### src/rtl/packet_route_scheduler.sv
// Round-robin scheduler moving complete packets from input buffers
// to the output buffer named by each packet's dest field.
//
// Ports:
//   clock, reset_n   rising-edge clock, synchronous active-low reset
//   in_loaded        per-input "holds a full packet" flags
//   in_data          per-input 32-bit packets, input i at [32*i +: 32]
//   out_free         per-output "can accept one packet" flags
//   data_routed      one-cycle release pulse back to the winning input
//   out_valid        one-cycle write strobe to the destination output
//   out_data         packet being written, shared by all outputs
//   drop_pulse       one-cycle pulse when a packet's dest is out of range
//   busy             high during the transfer cycle
module packet_route_scheduler #(
  parameter int NUM_PORTS = 4,
  parameter int DEST_LSB  = 24
) (
  input  logic                   clock,
  input  logic                   reset_n,
  input  logic [NUM_PORTS-1:0]   in_loaded,
  input  logic [NUM_PORTS*32-1:0] in_data,
  input  logic [NUM_PORTS-1:0]   out_free,
  output logic [NUM_PORTS-1:0]   data_routed,
  output logic [NUM_PORTS-1:0]   out_valid,
  output logic [31:0]            out_data,
  output logic                   drop_pulse,
  output logic                   busy
);

  localparam int PW = $clog2(NUM_PORTS);
  localparam logic [4:0] NP = 5'(NUM_PORTS);

  typedef enum logic {
    S_IDLE,
    S_XFER
  } state_t;

  state_t            r_state;
  logic [PW-1:0]     r_rr_ptr;

  logic [3:0]           w_dest [NUM_PORTS];
  logic [NUM_PORTS-1:0] w_elig;
  logic                 w_found;
  logic [PW-1:0]        w_win;
  logic [PW-1:0]        w_idx;
  logic [31:0]          w_win_data;
  logic [3:0]           w_win_dest;
  logic                 w_win_drop;
  logic [NUM_PORTS-1:0] w_win_oh;
  logic [NUM_PORTS-1:0] w_dest_oh;

  // A packet with an out-of-range dest is always eligible:
  // it only needs to be dropped, which never blocks.
  always_comb begin
    w_elig = '0;
    for (int i = 0; i < NUM_PORTS; i++) begin
      w_dest[i] = in_data[i*32+DEST_LSB +: 4];
      w_elig[i] = in_loaded[i] &
                  (({1'b0, w_dest[i]} >= NP) |
                   out_free[w_dest[i][PW-1:0]]);
    end
  end

  // Search starts one past the last winner; k = NUM_PORTS
  // wraps back onto the last winner itself, lowest priority.
  always_comb begin
    w_found = 1'b0;
    w_win   = '0;
    w_idx   = '0;
    for (int k = 1; k <= NUM_PORTS; k++) begin
      w_idx = r_rr_ptr + PW'(k);
      if (!w_found && w_elig[w_idx]) begin
        w_found = 1'b1;
        w_win   = w_idx;
      end
    end
  end

  always_comb begin
    w_win_data = '0;
    w_win_dest = '0;
    for (int i = 0; i < NUM_PORTS; i++) begin
      if (PW'(i) == w_win) begin
        w_win_data = in_data[i*32 +: 32];
        w_win_dest = w_dest[i];
      end
    end
    w_win_drop = ({1'b0, w_win_dest} >= NP);
    w_win_oh   = NUM_PORTS'(1) << w_win;
    w_dest_oh  = w_win_drop ? '0 :
                 NUM_PORTS'(1) << w_win_dest[PW-1:0];
  end

  always_ff @(posedge clock) begin
    if (!reset_n) begin
      r_state     <= S_IDLE;
      r_rr_ptr    <= PW'(NUM_PORTS - 1);
      data_routed <= '0;
      out_valid   <= '0;
      out_data    <= '0;
      drop_pulse  <= 1'b0;
      busy        <= 1'b0;
    end else begin
      unique case (r_state)
        S_IDLE: begin
          if (w_found) begin
            r_state     <= S_XFER;
            r_rr_ptr    <= w_win;
            data_routed <= w_win_oh;
            out_valid   <= w_dest_oh;
            out_data    <= w_win_data;
            drop_pulse  <= w_win_drop;
            busy        <= 1'b1;
          end
        end
        S_XFER: begin
          // out_data deliberately keeps the last packet
          r_state     <= S_IDLE;
          data_routed <= '0;
          out_valid   <= '0;
          drop_pulse  <= 1'b0;
          busy        <= 1'b0;
        end
        default: begin
          r_state <= S_IDLE;
        end
      endcase
    end
  end

`ifndef SYNTHESIS
  always @(posedge clock) begin
    if (reset_n) begin
      assert ($onehot0(data_routed))
        else $error("data_routed not one-hot");
      assert ($onehot0(out_valid))
        else $error("out_valid not one-hot");
      assert (!(drop_pulse && |out_valid))
        else $error("drop with write strobe");
    end
  end
`endif

endmodule

### config.mk
export PLATFORM = ihp-sg13g2
export DESIGN_NAME = packet_route_scheduler
export DESIGN_NICKNAME = d
export VERILOG_FILES = /design/src/rtl/packet_route_scheduler.sv
export SDC_FILE = /design/constraint.sdc
export NUM_CORES = 1
export LEC_CHECK = 0
export BUFFER_PORTS_ARGS = -buffer_cell sg13g2_buf_4
export CAP_MARGIN = 20
export CORE_MARGIN = 18
export CORE_UTILIZATION = 45
export DETAILED_ROUTE_END_ITERATION = 10
export PLACE_DENSITY = 0.78
export SLEW_MARGIN = 20
export SYNTH_ARGS = -nofsm -noshare
export SYNTH_HDL_FRONTEND = slang
export SYNTH_SLANG_ARGS = --single-unit
### constraint.sdc
create_clock -name clock -period 2.2 [get_ports clock]
set_clock_uncertainty 0.15 [all_clocks]
set_input_delay 0.44 -clock clock [delete_from_list [all_inputs] [get_ports clock]]
set_output_delay 0.44 -clock clock [all_outputs]
set_load 0.03 [all_outputs]
==> flow_summary.ini <==
[status]
status = finished, final reports clean

[placement]
hpwl_um = 13600
pre_cts_slack_ps = -90.0
dp_cells = 524
place_congestion = 0.552
io_buffers = 179
placed_cell_area_um2 = 8590

[final_layout]
final_area_um2 = 8740
multiInputGateArea_um2 = 3000
drive_gt1_frac = 0.379
fillers = 572
layoutNonFillerInstCount = 536
finish.utilization = 0.722
nets = 673
seqCellArea_um2 = 2200
area_delta_synth_final_pct = 58.1
antenna_cells = 0

[sta]
setup_violations = 0
worst_hold_slack_ps = 154
finalHoldViolCount = 0
fin_crit_sh = 0.938
post-route-min-period_ps = 2060
timing.fmax_ghz = 0.485
setup_ws_ps = 137
max_slew_margin = 0.892
tightest_slew_ps = 270
drv_fanout = 0
fin_setup_tns_ps = 0
rsz0062_at_grt = no
slew_viol_final = 0

[die]
die_h_um = 147
start_util = 0.457
pin_count = 180
dieArea_um2 = 21600
n_tap_cell = 0
coreArea_um2 = 12100
num_rows = 29
die_w_um = 147

[clock_tree]
post_cts_resized = 0
cts_buffers = 9
clockRootBuffer = buf_4
clk_latency_ps = 220
cts_tree = done
cts_htree_levels = 3
cts_buffer_depth = 2
hold_buffers = 0
clkSinkCount = 45
clk_pin_slew_ps = 50
cts_setup_buffers = 0

[global_routing]
gr-usage-all-layers = 0.0964
grt_pass1_vias = 3154
antenna_found_initial = 0
grt_max_degree = 9
grt_pass1_wl_um = 23100
overflow = 0

[drt]
drt-metal2-wl_um = 8760
metal4WireLength_um = 341
wl_metal3_um = 6300
drcViolationCount = 0
drtAntennaViolNets = 0
drt_iter0_drc = 211
finalWirelength_um = 15400
via_per_inst = 5.50
routedWlPerCell_um = 28.7
drt_pass1_iterations = 4
vias = 2949

[synth]
yosysSeqAreaShare = 0.399
synth-seq-cells = 45
synth_top_area_frac = 0.399
ys_types = 29
yosys_warnings = 1
synth.cell_area_um2 = 5530
netlist_top_cells_area = dfrbpq_1 40%, mux4_1 19%, mux2_1 9.8%, and2_1 4.6%, o21ai_1 3.0%
synth_flop_cell = dfrbpq_1
syn_inst = 280
synthTopCellsByCount = 45 x dfrbpq_1, 30 x mux2_1, 28 x and2_1
synth.most_common_cell = dfrbpq_1
synth_top_area_cell = dfrbpq_1
syn_avg_cell_area_um2 = 19.7

[power_and_ir_drop]
total_leakage_power_nw = 284
sw_frac_of_total = 0.237
power_frac_comb = 0.373
pwr-share-clk = 0.130
ir_worst_vdd_mv = 3.56
p_int_mw = 1.95
power.density_nw_per_um2 = 293
p_sw_mw = 0.608
power_mw = 2.56
p_seq_frac = 0.497

[critical_path]
arrival_ps = 2010
end_kind = flop
cp-startpoint = in_data[24]
critPathLaunchType = primary input
critPathKind = primary input to flop
worstPathRequired_ps = 2150
r2r_start = r_rr_ptr[1]
cp_max_fo = 6

[run]
drv_cap = 0

[worst_hold_path]
hold_class = flop to flop
min-delay-start = busy
[state kept, by name, summed over array words and instances (netlist names)]
signal       count
out_data        32
data_routed      4
out_valid        4
r_rr_ptr         2
busy             1
drop_pulse       1
r_state          1
[per-layer routing]
layer | global-route usage | vias up | part of all wire
Metal1 | - | 1569 | -
Metal2 | 0.263 | 1316 | 0.57
Metal3 | 0.138 | 64 | 0.41
Metal4 | 0 | 0 | 0.022
Metal5 | 0 | - | 0
[cells by family after synthesis]
kind of cell    Yosys count  synth area share
other cells               1           0.00131
mux                      57             0.285
compound gates           44            0.0826
buf+inv                  26            0.0568
flops                    45             0.399
simple gates            107             0.176
[power groups by stage]
stage | combinational (mW) | sequential, mW | clock (mW)
final | 0.957 | 1.27 | 0.332
after global routing | 1.02 | 1.28 | 0.371
after CTS | 0.963 | 1.27 | 0.344
after detailed placement | 0.958 | 1.29 | 0
after global placement | 0.945 | 1.28 | 0
after floorplan | 0.511 | 1.37 | 0
[critical path: stages]
cell,delay [ps]
buf_4,70
mux4_1,230
o21ai_1,220
nand4_1,200
nand4_1,160
buf_16,120
buf_4,100
mux4_1,120
and4_1,200
a22oi_1,90
nor2b_1,70
[cell usage in the layout (no fill, tap or decap), types with 11 or more instances in the layout]
| master | instances |
|---|---|
| buf_4 | 190 |
| dfrbpq_1 | 45 |
| tiehi | 45 |
| mux2_1 | 30 |
| and2_1 | 28 |
| mux4_1 | 27 |
| buf_1 | 27 |
| o21ai_1 | 18 |
| nand2_1 | 16 |
| a22oi_1 | 14 |
| inv_1 | 11 |
[final cells by class]
| class | count | area share |
|---|---|---|
| clock buffer | 9 | 0.0150 |
| clock inverter | 3 | 0.00187 |
| inverter | 8 | 0.00498 |
| multi-input combinational | 208 | 0.343 |
| sequential | 45 | 0.252 |
| tie | 45 | 0.0374 |
| timing repair buffer | 218 | 0.345 |
[worst paths after layout]
check,slack (ps),to,depth (start not counted)
worst max register to register,340,out_valid[2],11
worst max-delay path,140,out_valid[2],11
worst min-delay path,150,busy,2
worst min register to register,150,busy,2
(Power assumes the default switching activity.)
